### src/rtl/cache_arbiter.sv
// Round-robin arbiter sharing one AXI-lite cache port between fetch (read-only) and data (r/w).
// Optional grant counters (stat_i_cnt, stat_d_cnt) are built when ARB_STATS_EN is defined.
module cache_arbiter #(
   parameter int unsigned ADDR_W = 32,
   parameter int unsigned DATA_W = 32
) (
   input  logic                clk,
   input  logic                rstn,
   input  logic [ADDR_W-1:0]   i_araddr,
   input  logic                i_arvalid,
   output logic                i_arready,
   output logic [DATA_W-1:0]   i_rdata,
   output logic [1:0]          i_rresp,
   output logic                i_rvalid,
   input  logic                i_rready,
   input  logic [ADDR_W-1:0]   d_araddr,
   input  logic                d_arvalid,
   output logic                d_arready,
   output logic [DATA_W-1:0]   d_rdata,
   output logic [1:0]          d_rresp,
   output logic                d_rvalid,
   input  logic                d_rready,
   input  logic [ADDR_W-1:0]   d_awaddr,
   input  logic                d_awvalid,
   output logic                d_awready,
   input  logic [DATA_W-1:0]   d_wdata,
   input  logic [DATA_W/8-1:0] d_wstrb,
   input  logic                d_wvalid,
   output logic                d_wready,
   output logic [1:0]          d_bresp,
   output logic                d_bvalid,
   input  logic                d_bready,
   output logic [ADDR_W-1:0]   c_araddr,
   output logic                c_arvalid,
   input  logic                c_arready,
   input  logic [DATA_W-1:0]   c_rdata,
   input  logic [1:0]          c_rresp,
   input  logic                c_rvalid,
   output logic                c_rready,
   output logic [ADDR_W-1:0]   c_awaddr,
   output logic                c_awvalid,
   input  logic                c_awready,
   output logic [DATA_W-1:0]   c_wdata,
   output logic [DATA_W/8-1:0] c_wstrb,
   output logic                c_wvalid,
   input  logic                c_wready,
   input  logic [1:0]          c_bresp,
   input  logic                c_bvalid,
   output logic                c_bready
`ifdef ARB_STATS_EN
   ,
   output logic [31:0]         stat_i_cnt,
   output logic [31:0]         stat_d_cnt
`endif
);

   localparam int unsigned STRB_W = DATA_W / 8;

   localparam logic [2:0] IDLE = 3'd0;
   localparam logic [2:0] CA   = 3'd1;
   localparam logic [2:0] CR   = 3'd2;
   localparam logic [2:0] UR   = 3'd3;
   localparam logic [2:0] CW   = 3'd4;
   localparam logic [2:0] CB   = 3'd5;
   localparam logic [2:0] UB   = 3'd6;

   logic [2:0]        state_q, state_d;
   logic              rr_q, rr_d;        // 1: data port has priority on the next contested grant
   logic              owner_q, owner_d;  // 1: current read belongs to the data port

   logic              i_arready_q, i_arready_d;
   logic [DATA_W-1:0] i_rdata_q, i_rdata_d;
   logic [1:0]        i_rresp_q, i_rresp_d;
   logic              i_rvalid_q, i_rvalid_d;

   logic              d_arready_q, d_arready_d;
   logic [DATA_W-1:0] d_rdata_q, d_rdata_d;
   logic [1:0]        d_rresp_q, d_rresp_d;
   logic              d_rvalid_q, d_rvalid_d;
   logic              d_wr_ready_q, d_wr_ready_d;
   logic [1:0]        d_bresp_q, d_bresp_d;
   logic              d_bvalid_q, d_bvalid_d;

   logic [ADDR_W-1:0] c_araddr_q, c_araddr_d;
   logic              c_arvalid_q, c_arvalid_d;
   logic              c_rready_q, c_rready_d;
   logic [ADDR_W-1:0] c_awaddr_q, c_awaddr_d;
   logic              c_awvalid_q, c_awvalid_d;
   logic [DATA_W-1:0] c_wdata_q, c_wdata_d;
   logic [STRB_W-1:0] c_wstrb_q, c_wstrb_d;
   logic              c_wvalid_q, c_wvalid_d;
   logic              c_bready_q, c_bready_d;

   logic              req_i, req_dw, req_dr, req_d, pick_i;

   always_comb begin
      req_i  = i_arvalid;
      req_dw = d_awvalid & d_wvalid;
      req_dr = d_arvalid;
      req_d  = req_dw | req_dr;
      pick_i = req_i & (~req_d | ~rr_q);

      state_d      = state_q;
      rr_d         = rr_q;
      owner_d      = owner_q;
      i_arready_d  = 1'b0;
      d_arready_d  = 1'b0;
      d_wr_ready_d = 1'b0;
      i_rdata_d    = i_rdata_q;
      i_rresp_d    = i_rresp_q;
      i_rvalid_d   = i_rvalid_q;
      d_rdata_d    = d_rdata_q;
      d_rresp_d    = d_rresp_q;
      d_rvalid_d   = d_rvalid_q;
      d_bresp_d    = d_bresp_q;
      d_bvalid_d   = d_bvalid_q;
      c_araddr_d   = c_araddr_q;
      c_arvalid_d  = c_arvalid_q;
      c_rready_d   = c_rready_q;
      c_awaddr_d   = c_awaddr_q;
      c_awvalid_d  = c_awvalid_q;
      c_wdata_d    = c_wdata_q;
      c_wstrb_d    = c_wstrb_q;
      c_wvalid_d   = c_wvalid_q;
      c_bready_d   = c_bready_q;

      case (state_q)
         IDLE: begin
            if (pick_i) begin
               i_arready_d = 1'b1;
               c_araddr_d  = i_araddr;
               c_arvalid_d = 1'b1;
               owner_d     = 1'b0;
               rr_d        = 1'b1;
               state_d     = CA;
            end else if (req_dw) begin
               d_wr_ready_d = 1'b1;
               c_awaddr_d   = d_awaddr;
               c_wdata_d    = d_wdata;
               c_wstrb_d    = d_wstrb;
               c_awvalid_d  = 1'b1;
               c_wvalid_d   = 1'b1;
               rr_d         = 1'b0;
               state_d      = CW;
            end else if (req_dr) begin
               d_arready_d = 1'b1;
               c_araddr_d  = d_araddr;
               c_arvalid_d = 1'b1;
               owner_d     = 1'b1;
               rr_d        = 1'b0;
               state_d     = CA;
            end
         end
         CA: begin
            if (c_arready) begin
               c_arvalid_d = 1'b0;
               c_rready_d  = 1'b1;
               state_d     = CR;
            end
         end
         CR: begin
            if (c_rvalid) begin
               c_rready_d = 1'b0;
               if (owner_q) begin
                  d_rdata_d  = c_rdata;
                  d_rresp_d  = c_rresp;
                  d_rvalid_d = 1'b1;
               end else begin
                  i_rdata_d  = c_rdata;
                  i_rresp_d  = c_rresp;
                  i_rvalid_d = 1'b1;
               end
               state_d = UR;
            end
         end
         UR: begin
            if (owner_q && d_rready) begin
               d_rvalid_d = 1'b0;
               state_d    = IDLE;
            end else if (!owner_q && i_rready) begin
               i_rvalid_d = 1'b0;
               state_d    = IDLE;
            end
         end
         CW: begin
            // Address and data handshakes complete independently, in any order.
            c_awvalid_d = c_awvalid_q & ~c_awready;
            c_wvalid_d  = c_wvalid_q & ~c_wready;
            if (!c_awvalid_d && !c_wvalid_d) begin
               c_bready_d = 1'b1;
               state_d    = CB;
            end
         end
         CB: begin
            if (c_bvalid) begin
               c_bready_d = 1'b0;
               d_bresp_d  = c_bresp;
               d_bvalid_d = 1'b1;
               state_d    = UB;
            end
         end
         UB: begin
            if (d_bready) begin
               d_bvalid_d = 1'b0;
               state_d    = IDLE;
            end
         end
         default: state_d = IDLE;
      endcase
   end

   always_ff @(posedge clk or negedge rstn) begin
      if (!rstn) begin
         state_q      <= IDLE;
         rr_q         <= 1'b0;
         owner_q      <= 1'b0;
         i_arready_q  <= 1'b0;
         i_rdata_q    <= '0;
         i_rresp_q    <= '0;
         i_rvalid_q   <= 1'b0;
         d_arready_q  <= 1'b0;
         d_rdata_q    <= '0;
         d_rresp_q    <= '0;
         d_rvalid_q   <= 1'b0;
         d_wr_ready_q <= 1'b0;
         d_bresp_q    <= '0;
         d_bvalid_q   <= 1'b0;
         c_araddr_q   <= '0;
         c_arvalid_q  <= 1'b0;
         c_rready_q   <= 1'b0;
         c_awaddr_q   <= '0;
         c_awvalid_q  <= 1'b0;
         c_wdata_q    <= '0;
         c_wstrb_q    <= '0;
         c_wvalid_q   <= 1'b0;
         c_bready_q   <= 1'b0;
      end else begin
         state_q      <= state_d;
         rr_q         <= rr_d;
         owner_q      <= owner_d;
         i_arready_q  <= i_arready_d;
         i_rdata_q    <= i_rdata_d;
         i_rresp_q    <= i_rresp_d;
         i_rvalid_q   <= i_rvalid_d;
         d_arready_q  <= d_arready_d;
         d_rdata_q    <= d_rdata_d;
         d_rresp_q    <= d_rresp_d;
         d_rvalid_q   <= d_rvalid_d;
         d_wr_ready_q <= d_wr_ready_d;
         d_bresp_q    <= d_bresp_d;
         d_bvalid_q   <= d_bvalid_d;
         c_araddr_q   <= c_araddr_d;
         c_arvalid_q  <= c_arvalid_d;
         c_rready_q   <= c_rready_d;
         c_awaddr_q   <= c_awaddr_d;
         c_awvalid_q  <= c_awvalid_d;
         c_wdata_q    <= c_wdata_d;
         c_wstrb_q    <= c_wstrb_d;
         c_wvalid_q   <= c_wvalid_d;
         c_bready_q   <= c_bready_d;
      end
   end

   assign i_arready = i_arready_q;
   assign i_rdata   = i_rdata_q;
   assign i_rresp   = i_rresp_q;
   assign i_rvalid  = i_rvalid_q;
   assign d_arready = d_arready_q;
   assign d_rdata   = d_rdata_q;
   assign d_rresp   = d_rresp_q;
   assign d_rvalid  = d_rvalid_q;
   assign d_awready = d_wr_ready_q;
   assign d_wready  = d_wr_ready_q;
   assign d_bresp   = d_bresp_q;
   assign d_bvalid  = d_bvalid_q;
   assign c_araddr  = c_araddr_q;
   assign c_arvalid = c_arvalid_q;
   assign c_rready  = c_rready_q;
   assign c_awaddr  = c_awaddr_q;
   assign c_awvalid = c_awvalid_q;
   assign c_wdata   = c_wdata_q;
   assign c_wstrb   = c_wstrb_q;
   assign c_wvalid  = c_wvalid_q;
   assign c_bready  = c_bready_q;

`ifdef ARB_STATS_EN
   logic [31:0] stat_i_q, stat_d_q;
   logic        grant_any, grant_i, grant_d;

   always_comb begin
      grant_any = (state_q == IDLE) && (state_d != IDLE);
      grant_i   = grant_any && (state_d == CA) && !owner_d;
      grant_d   = grant_any && !grant_i;
   end

   always_ff @(posedge clk or negedge rstn) begin
      if (!rstn) begin
         stat_i_q <= '0;
         stat_d_q <= '0;
      end else begin
         if (grant_i && (stat_i_q != 32'hFFFF_FFFF)) stat_i_q <= stat_i_q + 32'd1;
         if (grant_d && (stat_d_q != 32'hFFFF_FFFF)) stat_d_q <= stat_d_q + 32'd1;
      end
   end

   assign stat_i_cnt = stat_i_q;
   assign stat_d_cnt = stat_d_q;
`endif

endmodule

### config.mk
export PLATFORM = ihp-sg13g2
export DESIGN_NAME = cache_arbiter
export DESIGN_NICKNAME = d
export VERILOG_FILES = /design/src/rtl/cache_arbiter.sv
export SDC_FILE = /design/constraint.sdc
export NUM_CORES = 1
export LEC_CHECK = 0
export ABC_AREA = 0
export BUFFER_PORTS_ARGS = -buffer_cell sg13g2_buf_1
export CAP_MARGIN = 20
export CORE_ASPECT_RATIO = 1.2
export CORE_MARGIN = 24
export CORE_UTILIZATION = 52
export CTS_CLUSTER_SIZE = 8
export DETAILED_ROUTE_END_ITERATION = 12
export PLACE_DENSITY_LB_ADDON = 0.3
export SLEW_MARGIN = 10
export SYNTH_ARGS = -nofsm -noshare
export SYNTH_HDL_FRONTEND = slang
export SYNTH_SLANG_ARGS = --single-unit
### constraint.sdc
create_clock -name clk -period 3.3 [get_ports clk]
set_clock_uncertainty 0.05 [all_clocks]
set_input_delay 0.33 -clock clk [delete_from_list [all_inputs] [get_ports clk]]
set_output_delay 0.33 -clock clk [all_outputs]
set_load 0.005 [all_outputs]
# ---- After elaboration in Yosys (flattened, before gate mapping)
# Cells that the tools add are included.
dict set report op_classes {
  n_reduce_logical 29
  eq_ne 23
  bitwise_logic 12
  n_mux 54
}
# cell count
set op_table {}
lappend op_table {{two-way mux 32 bit} 3}
lappend op_table {{two-way mux 1 bit} 32}
lappend op_table {{two-way mux 3 bit} 10}
lappend op_table {{inequality test 2 bit, second input constant} 12}
lappend op_table {{AND reduction 3 bit} 8}
lappend op_table {{case mux 3 bit (7 select lines)} 1}
lappend op_table {{case mux 1 bit (2 select lines)} 8}
lappend op_table {{nonzero test 2 bit} 7}
lappend op_table {{equality test 3 bit, second input constant} 3}
lappend op_table {{inequality test 3 bit, second input constant} 3}
lappend op_table {{AND reduction 4 bit} 2}
lappend op_table {{AND reduction 7 bit} 1}
lappend op_table {{equality test 3 x 2 -> 1 bit, second input constant} 2}
lappend op_table {{inverter 1 bit} 6}
lappend op_table {{AND reduction 5 bit} 1}
lappend op_table {{bitwise AND 1 bit} 4}
lappend op_table {{inequality test 4 bit, second input constant} 1}
lappend op_table {{AND reduction 2 bit} 2}
lappend op_table {{equality test 3 x 1 -> 1 bit, second input constant} 1}
lappend op_table {{logical AND 1 bit} 3}
lappend op_table {{zero test 1 bit} 3}
lappend op_table {{zero test 3 bit} 1}
lappend op_table {{nonzero test 3 bit} 1}
lappend op_table {{inequality test 2 x 1 -> 1 bit, second input constant} 1}
lappend op_table {{OR 1 bit} 2}
dict set report word_totals {
  word_cells 141
  out_inout_bits 182
  in_bits 182
  register_bits 186
}

# ---- Longest topological paths before layout
# Gate-level depths: netlist of run 1.
dict set report logic_depth {
  ltp_word 7
  depth_mapped 8
}

# ---- Worst setup path after synthesis of run 1
# OpenSTA, ideal clock, no wires.
dict set report synth_path {
  kind {input port to flip-flop}
  start {in d_wvalid}
  end {reg c_awaddr_q[22] (netlist: c_awaddr[22])}
  path_slack_ns 2.014
  cell_stages 8
  n_path_buf 4
  arrival_ns 1.118
  path_cell_list {a21oi_1 o21ai_1 buf_4 nand4_1 buf_4 buf_8 buf_8 mux2_1}
}
dict set report synth_between {
  elab_chain_cells 7
}
# item line
set synth_rtl {}
lappend synth_rtl {{from (decl)} 28} ;# input logic d_wvalid,
lappend synth_rtl {{bitwise AND 1 bit *} 98} ;# req_dw = d_awvalid & d_wvalid;
lappend synth_rtl {{OR 1 bit} 100} ;# req_d = req_dw | req_dr;
lappend synth_rtl {{inverter 1 bit} 101} ;# pick_i = req_i & (~req_d | ~rr_q);
lappend synth_rtl {{OR 1 bit} 101}
lappend synth_rtl {{bitwise AND 1 bit} 101}
lappend synth_rtl {{inverter 1 bit (no source line)} --}
lappend synth_rtl {{AND reduction 3 bit (no source line) *} --}
lappend synth_rtl {{to (signal assigned)} 255} ;# c_awaddr_q <= c_awaddr_d;
lappend synth_rtl {{to (decl)} 87} ;# logic [ADDR_W-1:0] c_awaddr_q, c_awaddr_d;
# Mark *: on every way between the ends. The rest lies on a longest branch, timed or not.
# A chain may end at the register's enable or synchronous reset.

# ---- Final worst setup path of run 1
dict set report layout_path {
  start {reg state_q[0]}
  end {reg i_rdata_q[10] (netlist: i_rdata[10])}
}
dict set report layout_between {
  elab_chain_cells 2
}
# item line
set layout_rtl {}
lappend layout_rtl {{from (decl)} 67} ;# logic [2:0] state_q, state_d;
lappend layout_rtl {{from (signal assigned)} 238} ;# state_q <= state_d;
lappend layout_rtl {{equality test 3 x 2 -> 1 bit} 127} ;# case (state_q)
lappend layout_rtl {{AND reduction 3 bit (no source line)} --}
lappend layout_rtl {{to (signal assigned)} 242} ;# i_rdata_q <= i_rdata_d;
lappend layout_rtl {{to (decl)} 72} ;# logic [DATA_W-1:0] i_rdata_q, i_rdata_d;
# No other way between the ends.

==> impl_metrics.env, run 1 <==
export IMPL_worstSetupPathType="reg -> reg"
export IMPL_cp_start_kind="flop"
export IMPL_die_height_um=228
export IMPL_critPathRequiredTime_ns=3.49
export IMPL_start_util=0.538
export IMPL_fin_crit_ns=1.95
export IMPL_diodes=0
export IMPL_failed_checks="fanout limit"
export IMPL_fill_cells=1093
export IMPL_path_max_fanout=8
export IMPL_cap_viol_max_count=0
export IMPL_drc=0
export IMPL_die_area_um2=45100
export IMPL_area_growth_pct=30.5
export IMPL_hp_class="in -> reg"
export IMPL_cts_sinks=186
export IMPL_routed_top_layer="Metal5"
export IMPL_core_area_um2=26000
export IMPL_clockBufferDepth=3
export IMPL_synth_warnings=1
export IMPL_grt_pass1_vias=6211
export IMPL_synth_cell_types=29
export IMPL_num_io_pins=364
export IMPL_drv_fanout=1
export IMPL_setup_viol=0
export IMPL_rsz0062_at_grt="no"
export IMPL_root_buffer="buf_8"
export IMPL_drt_vias_per_instance=5.80
export IMPL_arrival_ns=2.14
export IMPL_clk_latency_ns=0.36
export IMPL_ff_latch_area_um2=9110
export IMPL_synth_area_per_cell_um2=27.6
export IMPL_min_period_over_period=0.590
export IMPL_avgRoutedWirePerCell_um=36.1
export IMPL_setup_slack_ns=1.35
export IMPL_ys_ff_latch=186
export IMPL_hold_viol_final=0
export IMPL_cts_htree_levels=5
export IMPL_clk_pin_slew_ns=0.03
export IMPL_multi_input_area_um2=4440
export IMPL_die_w_um=198
export IMPL_p_per_area_nw_per_um2=497
export IMPL_netlist_instances=508
export IMPL_post_cts_setup_buffers=0
export IMPL_nWellTaps=0
export IMPL_final_cell_mix="buf_1 (431), mux2_1 (204), dfrbpq_1 (186)"
export IMPL_status="finished, violations left"
export IMPL_final_common_cell="buf_1"
export IMPL_fin_tns_setup_ns=0
export IMPL_grt_pass1_wl_um=49600
export IMPL_fmax_ghz=0.513
export IMPL_gp_congestion=0.651
export IMPL_drv_slew=0
export IMPL_cts_tree="done"
export IMPL_detail_route_antenna_nets=0
export IMPL_dr_wl_metal4_um=817
export IMPL_power_leakage_nw=634
export IMPL_post_route_cells_drive_above_1_share=0.0549
export IMPL_grt_max_degree=17
export IMPL_drtIter0Drc=240
export IMPL_slew_headroom=0.796
export IMPL_ctsHoldBuffers=0
export IMPL_antenna_found_initial=0
export IMPL_crit_path_end_kind="flop"
export IMPL_ys_seq_area_frac=0.650
export IMPL_num_vias=5595
export IMPL_wirelength_um=34800
export IMPL_rows=46
export IMPL_firstDrtPassIters=4
export IMPL_metal2Wirelength_um=18000
export IMPL_dp_slack_ns=1.22
export IMPL_nets=1143
export IMPL_worstMarginPinSlew_ns=0.512
export IMPL_cts_made_buffers=49
export IMPL_grt_use_total=0.100
export IMPL_synth_cell_area_um2=14000
export IMPL_metal3_length_um=16000
export IMPL_ys_flop_type="dfrbpq_1"
export IMPL_cts_resized=0
export IMPL_port_buffers=363
export IMPL_syn_num_nets=690
export IMPL_dp_hpwl_um=29000
export IMPL_gr_total_overflow=0
export IMPL_ir_worst_vdd_mv=4.89
==> report_power, final <==
| group | total [mW] | internal [mW] | switching [mW] |
|---|---|---|---|
| clock network | 2.14 | 1.44 | 0.693 |
| registers | 4.94 | 4.55 | 0.388 |
| logic | 2.01 | 1.13 | 0.888 |
==> layout make-up <==
cell class                 count  share of cell area
timing repair buffer         431               0.171
inverter                      12             0.00377
multi-input combinational    281               0.243
clock inverter                 6             0.00179
sequential                   186               0.498
clock buffer                  49              0.0823
==> flip-flops by register name (all words and copies together) (netlist names), 2 cells and up <==
name      count
d_bresp       2
d_rdata      32
c_awaddr     32
state_q       3
c_araddr     32
d_rresp       2
c_wdata      32
i_rresp       2
i_rdata      32
c_wstrb       4
==> stage by stage <==
step,instance area [um2],power (mW),util,hold slack (ns),instances
final,18300,9.09,0.702,0.0985,965
after global routing,18300,9.47,0.702,0.0638,965
after CTS,18300,9.16,0.702,0.0753,965
after detailed placement,16700,7.00,0.643,0.244,910
after global placement,16700,6.92,0.643,0.240,910
after floorplan,14000,5.97,-,0.234,508
==> cells by family after synthesis <==
logic type      count (synthesis)  synth area share
compound gates                 29            0.0214
buf+inv                        41            0.0329
flops                         186             0.650
mux                           204             0.264
simple gates                   48            0.0311
==> metal layers <==
| layer | up-vias | track usage |
|---|---|---|
| Metal2 | 2622 | 0.244 |
| Metal1 | 2872 | - |
| Metal4 | 2 | 0.00464 |
| Metal5 | - | 0 |
| Metal3 | 99 | 0.163 |
==> synthesized netlist by cell type (all sizes together), types with 2 or more instances <==
| cell | n | area [um2] |
|---|---|---|
| a21o | 5 | 63.5 |
| a21oi | 5 | 45.4 |
| a221oi | 3 | 43.5 |
| and2 | 2 | 18.1 |
| buf | 29 | 392 |
| dfrbpq | 186 | 9110 |
| inv | 12 | 68.9 |
| mux2 | 204 | 3700 |
| nand2 | 12 | 87.1 |
| nand2b | 2 | 18.1 |
| nand3 | 4 | 36.3 |
| nor2 | 8 | 58.1 |
| nor2b | 8 | 76.2 |
| nor3 | 3 | 34.5 |
| nor4 | 3 | 32.7 |
| o21ai | 15 | 136 |
==> worst paths after layout <==
check / cells after the start / end / start / slack, ns
hold reg to reg: 2 / d_bvalid$_DFFE_PN0P_ / d_bvalid$_DFFE_PN0P_ / 0.26
setup reg to reg: 7 / i_rdata[10]$_DFFE_PN0P_ / state_q[0]$_DFFE_PN0P_ / 1.35
min in group asynchronous: 2 / d_rdata[10]$_DFFE_PN0P_ / rstn / 0.33
hold / removal: 2 / c_awaddr[31]$_DFFE_PN0P_ / d_awaddr[31] / 0.1
max in group asynchronous: 5 / i_rdata[29]$_DFFE_PN0P_ / rstn / 2.04
setup / recovery: 7 / i_rdata[10]$_DFFE_PN0P_ / state_q[0]$_DFFE_PN0P_ / 1.35
==> worst max-delay path: stages (launching register included) <==
cell	delay, ns
dfrbpq_1	0.19
buf_1	0.16
inv_2	0.10
nand2_1	0.11
nor4_1	0.42
buf_1	0.30
buf_1	0.27
mux2_1	0.22
Note: power is estimated with default switching activity, not from simulation.
==> inputs of run 2 (changes only) <==
--- a/config.mk
+++ b/config.mk
@@ -10,7 +10,7 @@
 export CAP_MARGIN = 20
 export CORE_ASPECT_RATIO = 1.2
 export CORE_MARGIN = 24
-export CORE_UTILIZATION = 52
+export CORE_UTILIZATION = 49
 export CTS_CLUSTER_SIZE = 8
 export DETAILED_ROUTE_END_ITERATION = 12
 export PLACE_DENSITY_LB_ADDON = 0.3
==> constraint.sdc (replaced) <==
create_clock -name clk -period 1.8 [get_ports clk]
set_clock_uncertainty 0.05 [all_clocks]
set_input_delay 0.18 -clock clk [delete_from_list [all_inputs] [get_ports clk]]
set_output_delay 0.18 -clock clk [all_outputs]
set_load 0.005 [all_outputs]
==> run 2 against run 1 <==
Global-route usage increased by 0.61 points. Clock-buffer cell count unchanged. Combinational power increased by 97%. Flip-flop and latch count unchanged. Wire length increased by 13%. The run still ends with fanout limit unresolved. Sequential power increased by 84%.
==> impl_metrics.env, run 2 (same netlist as run 1, synthesis figures left out) <==
export IMPL_area_growth_pct=45.3
export IMPL_cts_htree_levels=5
export IMPL_final_cell_mix="buf_1 (420), mux2_1 (204), dfrbpq_1 (186)"
export IMPL_antenna_found_initial=0
export IMPL_timing_rr_start="rr_q$_DFFE_PN0P_"
export IMPL_wirelength_um=39300
export IMPL_die_height_um=233
export IMPL_post_cts_setup_buffers=0
export IMPL_drc=0
export IMPL_worstSetupPathType="in -> reg"
export IMPL_root_buffer="buf_8"
export IMPL_die_area_um2=47200
export IMPL_avgRoutedWirePerCell_um=36.0
export IMPL_gp_congestion=0.613
export IMPL_clk_latency_ns=0.36
export IMPL_rows=48
export IMPL_stdcell_area_um2=20300
export IMPL_critPathRequiredTime_ns=2.01
export IMPL_detail_route_antenna_nets=0
export IMPL_gr_total_overflow=0
export IMPL_worstMarginPinSlew_ns=0.359
export IMPL_dp_hpwl_um=27800
export IMPL_status="finished, violations left"
export IMPL_total_power_mw=17.0
export IMPL_hp_class="in -> reg"
export IMPL_clk_pin_slew_ns=0.03
export IMPL_min_period_over_period=0.995
export IMPL_power_leakage_nw=681
export IMPL_num_vias=6299
export IMPL_diodes=0
export IMPL_nets=1271
export IMPL_setup_viol=0
export IMPL_firstDrtPassIters=4
export IMPL_cts_made_buffers=49
export IMPL_slew_headroom=0.857
export IMPL_cp_start_kind="input pin"
export IMPL_num_io_pins=364
export IMPL_p_per_area_nw_per_um2=834
export IMPL_port_buffers=363
export IMPL_grt_pass1_vias=6808
export IMPL_start_util=0.501
export IMPL_grt_pass1_wl_um=55600
export IMPL_path_max_fanout=8
export IMPL_final_common_cell="buf_1"
export IMPL_ir_worst_vdd_mv=12.8
export IMPL_drt_vias_per_instance=5.76
export IMPL_grt_use_total=0.107
export IMPL_fin_crit_ns=1.79
export IMPL_failed_checks="fanout limit"
export IMPL_post_route_cells_drive_above_1_share=0.0659
export IMPL_drv_fanout=1
export IMPL_drtIter0Drc=282
export IMPL_cap_viol_max_count=0
export IMPL_crit_path_end_kind="flop"
export IMPL_cts_resized=0
export IMPL_drv_slew=0
export IMPL_grt_max_degree=17
export IMPL_clockBufferDepth=3
export IMPL_min_from="d_rready"
export IMPL_arrival_ns=2.00
export IMPL_die_w_um=202
export IMPL_timing_hold_ws_ns=0.0168
export IMPL_core_area_um2=28000
export IMPL_nWellTaps=0
export IMPL_post_route_util=0.728
export IMPL_cts_sinks=186
export IMPL_dpl_instance_area_um2=16900
export IMPL_hold_viol_final=0
export IMPL_cts_tree="done"
export IMPL_fmax_ghz=0.558
export IMPL_crit_path_start="d_arvalid"
## run 2: changes by cell type in the layout (fill, tap and decap cells not counted)
cell / change
buf_1: -11
dlygate4sd3_1: +120
buf_8: +1
buf_2: +18
## run 2: per-layer routing
metal	wire length, um	GRT usage
Metal5	0	0
Metal4	1000	0.00233
Metal3	17600	0.169
Metal2	20700	0.266
## run 2: critical path, stage by stage
cell           delay [ns]
dlygate4sd3_1        0.35
buf_1                0.12
a21oi_1              0.05
o21ai_1              0.14
buf_1                0.22
buf_1                0.25
mux2_1               0.21
dlygate4sd3_1        0.38
mux2_1               0.11
## run 2: final cells by class
cell class                      count  area (um2)
Inverter                           12        68.9
Timing Repair Buffer              559        5190
Fill cell                        1052        7610
Clock inverter                      6        32.7
Multi-Input combinational cell    281        4440
Sequential cell                   186        9110
Clock buffer                       49        1500
## run 2: path summary, 6_finish.rpt
check,end,slack [ns],cells past startpoint
max,c_araddr[5]$_DFFE_PN0P_,0.009,9
min,d_rvalid$_DFFE_PN0P_,0.02,4
max reg2reg,c_araddr[5]$_DFFE_PN0P_,0.13,7
min in group asynchronous,c_awaddr[5]$_DFFE_PN0P_,0.21,2
max in group asynchronous,c_wdata[10]$_DFFE_PN0P_,1.04,3
min reg2reg,d_rvalid$_DFFE_PN0P_,0.25,2
## run 2: repair_timing
item	4_1_cts	5_1_grt
hold buffers	107	13
endpoints found under the hold margin	141	7
endpoints found under the setup margin	0	0
## run 2: per-stage QoR
| step | TNS, ns | std cells | worst slack, ns |
|---|---|---|---|
| 6_report | 0 | 1093 | 0.00938 |
| 4_1_cts | 0 | 1080 | 0.191 |
| 3_5_place_dp | 0 | 918 | 0.204 |
| 3_3_place_gp | 0 | 918 | 0.235 |
| 5_1_grt | -0.000404 | 1093 | -0.000404 |
| 2_1_floorplan | 0 | 508 | 0.661 |
## run 2: report_power, final
part,switching [mW],internal [mW]
registers,0.734,8.34
clock network,1.29,2.65
logic,1.73,2.23
total,3.75,13.2
==> inputs of run 3 (changes only) <==
--- a/config.mk
+++ b/config.mk
@@ -8,7 +8,6 @@
 export ABC_AREA = 0
 export BUFFER_PORTS_ARGS = -buffer_cell sg13g2_buf_1
 export CAP_MARGIN = 20
-export CORE_ASPECT_RATIO = 1.2
 export CORE_MARGIN = 24
 export CORE_UTILIZATION = 49
 export CTS_CLUSTER_SIZE = 8
==> run 3 against run 2 <==
The flow still finishes with violations (fanout limit). Critical path type is now reg -> reg. Die area decreased by 0.14%. Worst setup slack improved by 0.26 ns. Clock power about the same. Sequential power about the same. Fmax increased by 17%. Highest routed layer is now Metal5. Critical path depth decreased by 2. Clock-buffer cell count unchanged. Sequential share of layout area increased by 0.35 points.
==> impl_metrics.env, run 3 (same netlist as run 1, synthesis figures left out) <==
export IMPL_hold_viol_final=0
export IMPL_total_power_mw=17.0
export IMPL_hp_class="in -> reg"
export IMPL_arrival_ns=1.72
export IMPL_cap_viol_max_count=0
export IMPL_root_buffer="buf_8"
export IMPL_critPathRequiredTime_ns=1.99
export IMPL_fmax_ghz=0.654
export IMPL_final_cells=1085
export IMPL_fin_crit_ns=1.53
export IMPL_post_route_cells_drive_above_1_share=0.0571
export IMPL_final_cell_mix="buf_1 (434), mux2_1 (204), dfrbpq_1 (186)"
export IMPL_dpl_instance_area_um2=16900
export IMPL_grt_pass1_wl_um=56900
export IMPL_grt_use_total=0.109
export IMPL_final_common_cell="buf_1"
export IMPL_drc=0
export IMPL_rows=44
export IMPL_grt_max_degree=17
export IMPL_worstSetupPathType="reg -> reg"
export IMPL_clk_latency_ns=0.37
export IMPL_diodes=0
export IMPL_core_area_um2=28100
export IMPL_cts_htree_levels=5
export IMPL_drt_vias_per_instance=5.83
export IMPL_worstMarginPinSlew_ns=0.313
export IMPL_die_height_um=217
export IMPL_drtIter0Drc=354
export IMPL_fin_tns_setup_ns=0
export IMPL_num_vias=6324
export IMPL_min_period_over_period=0.849
export IMPL_status="finished, violations left"
export IMPL_num_io_pins=364
export IMPL_clockBufferDepth=3
export IMPL_cts_tree="done"
export IMPL_slew_headroom=0.875
export IMPL_start_util=0.499
export IMPL_nets=1263
export IMPL_clk_pin_slew_ns=0.03
export IMPL_cts_sinks=186
export IMPL_setup_viol=0
export IMPL_path_max_fanout=8
export IMPL_failed_checks="fanout limit"
export IMPL_wirelength_um=38900
export IMPL_crit_path_end_kind="flop"
export IMPL_firstDrtPassIters=4
export IMPL_power_leakage_nw=696
export IMPL_die_area_um2=47100
export IMPL_drv_slew=0
export IMPL_detail_route_antenna_nets=0
export IMPL_gr_total_overflow=0
export IMPL_grt_pass1_vias=6846
export IMPL_dp_hpwl_um=29400
export IMPL_cts_made_buffers=49
export IMPL_nWellTaps=0
export IMPL_p_per_area_nw_per_um2=840
export IMPL_antenna_found_initial=0
export IMPL_gp_congestion=0.631
export IMPL_area_growth_pct=44.1
export IMPL_rsz0062_at_grt="no"
export IMPL_die_w_um=217
export IMPL_hold_depth=4
export IMPL_stdcell_area_um2=20200
export IMPL_r2r_cells=7
export IMPL_cp_start_kind="flop"
export IMPL_drv_fanout=1
export IMPL_ir_worst_vdd_mv=7.08
export IMPL_port_buffers=363
export IMPL_avgRoutedWirePerCell_um=35.9
export IMPL_dp_cells=922
## run 3: changes by cell type in the layout (fill, tap and decap cells not counted)
| cell | before | now |
|---|---|---|
| buf_1 | 420 | 434 |
| buf_2 | 18 | 5 |
| buf_4 | 0 | 2 |
| buf_8 | 34 | 35 |
| dlygate4sd3_1 | 120 | 108 |
## run 3: path summary, 6_finish.rpt
| path | endpoint | startpoint | slack (ns) |
|---|---|---|---|
| max in group asynchronous | d_rdata[18]$_DFFE_PN0P_ | rstn | 1.02 |
| min in group asynchronous | d_rdata[9]$_DFFE_PN0P_ | rstn | 0.18 |
| setup / recovery | c_araddr[11]$_DFFE_PN0P_ | state_q[0]$_DFFE_PN0P_ | 0.27 |
| setup reg to reg | c_araddr[11]$_DFFE_PN0P_ | state_q[0]$_DFFE_PN0P_ | 0.27 |
| hold / removal | c_wvalid$_DFFE_PN0P_ | c_wready | 0.03 |
| hold reg to reg | c_arvalid$_DFFE_PN0P_ | c_arvalid$_DFFE_PN0P_ | 0.26 |
## run 3: metal layers
layer / vias to the layer above / global-route usage / routed length [um]
Metal5: - / 0 / 8
Metal2: 3053 / 0.278 / 20700
Metal3: 162 / 0.164 / 16900
Metal4: 2 / 0.00434 / 1340
Metal1: 3107 / - / -
## run 3: final cells by class
cell class,count,area (um2)
clock buffers,49,1500
fillers,1064,7910
clock inverters,6,32.7
multi-input cells,281,4440
repair buffers,551,5030
inverters,12,68.9
flip-flops and latches,186,9110
## run 3: what timing repair did
item,CTS,global route
hold buffers,107,1
resized for setup,0,0
endpoints found under the hold margin,141,1
setup endpoints to repair,0,0
setup buffers,0,0
## run 3: report_power, final
group          internal (mW)  switching [mW]  total (mW)
Sequential              8.34           0.758        9.10
Clock                   2.65            1.28        3.93
Combinational           2.21            1.71        3.93
Total                   13.2            3.75        17.0
## run 3: critical path, cell delays in order, from the launching register on
cell	delay (ns)
dfrbpq_1	0.23
buf_1	0.13
nor2_1	0.13
nand2_1	0.13
a21oi_1	0.12
buf_2	0.16
buf_1	0.23
mux2_1	0.22
## run 3: through the flow
step | hold WS (ns) | utilization | setup WS, ns
floorplan | 0.224 | - | 0.661
global placement | 0.248 | 0.601 | 0.360
detailed placement | 0.254 | 0.601 | 0.308
CTS | 0.00671 | 0.718 | 0.307
global route | 0.0371 | 0.718 | 0.180
finish | 0.0307 | 0.718 | 0.272
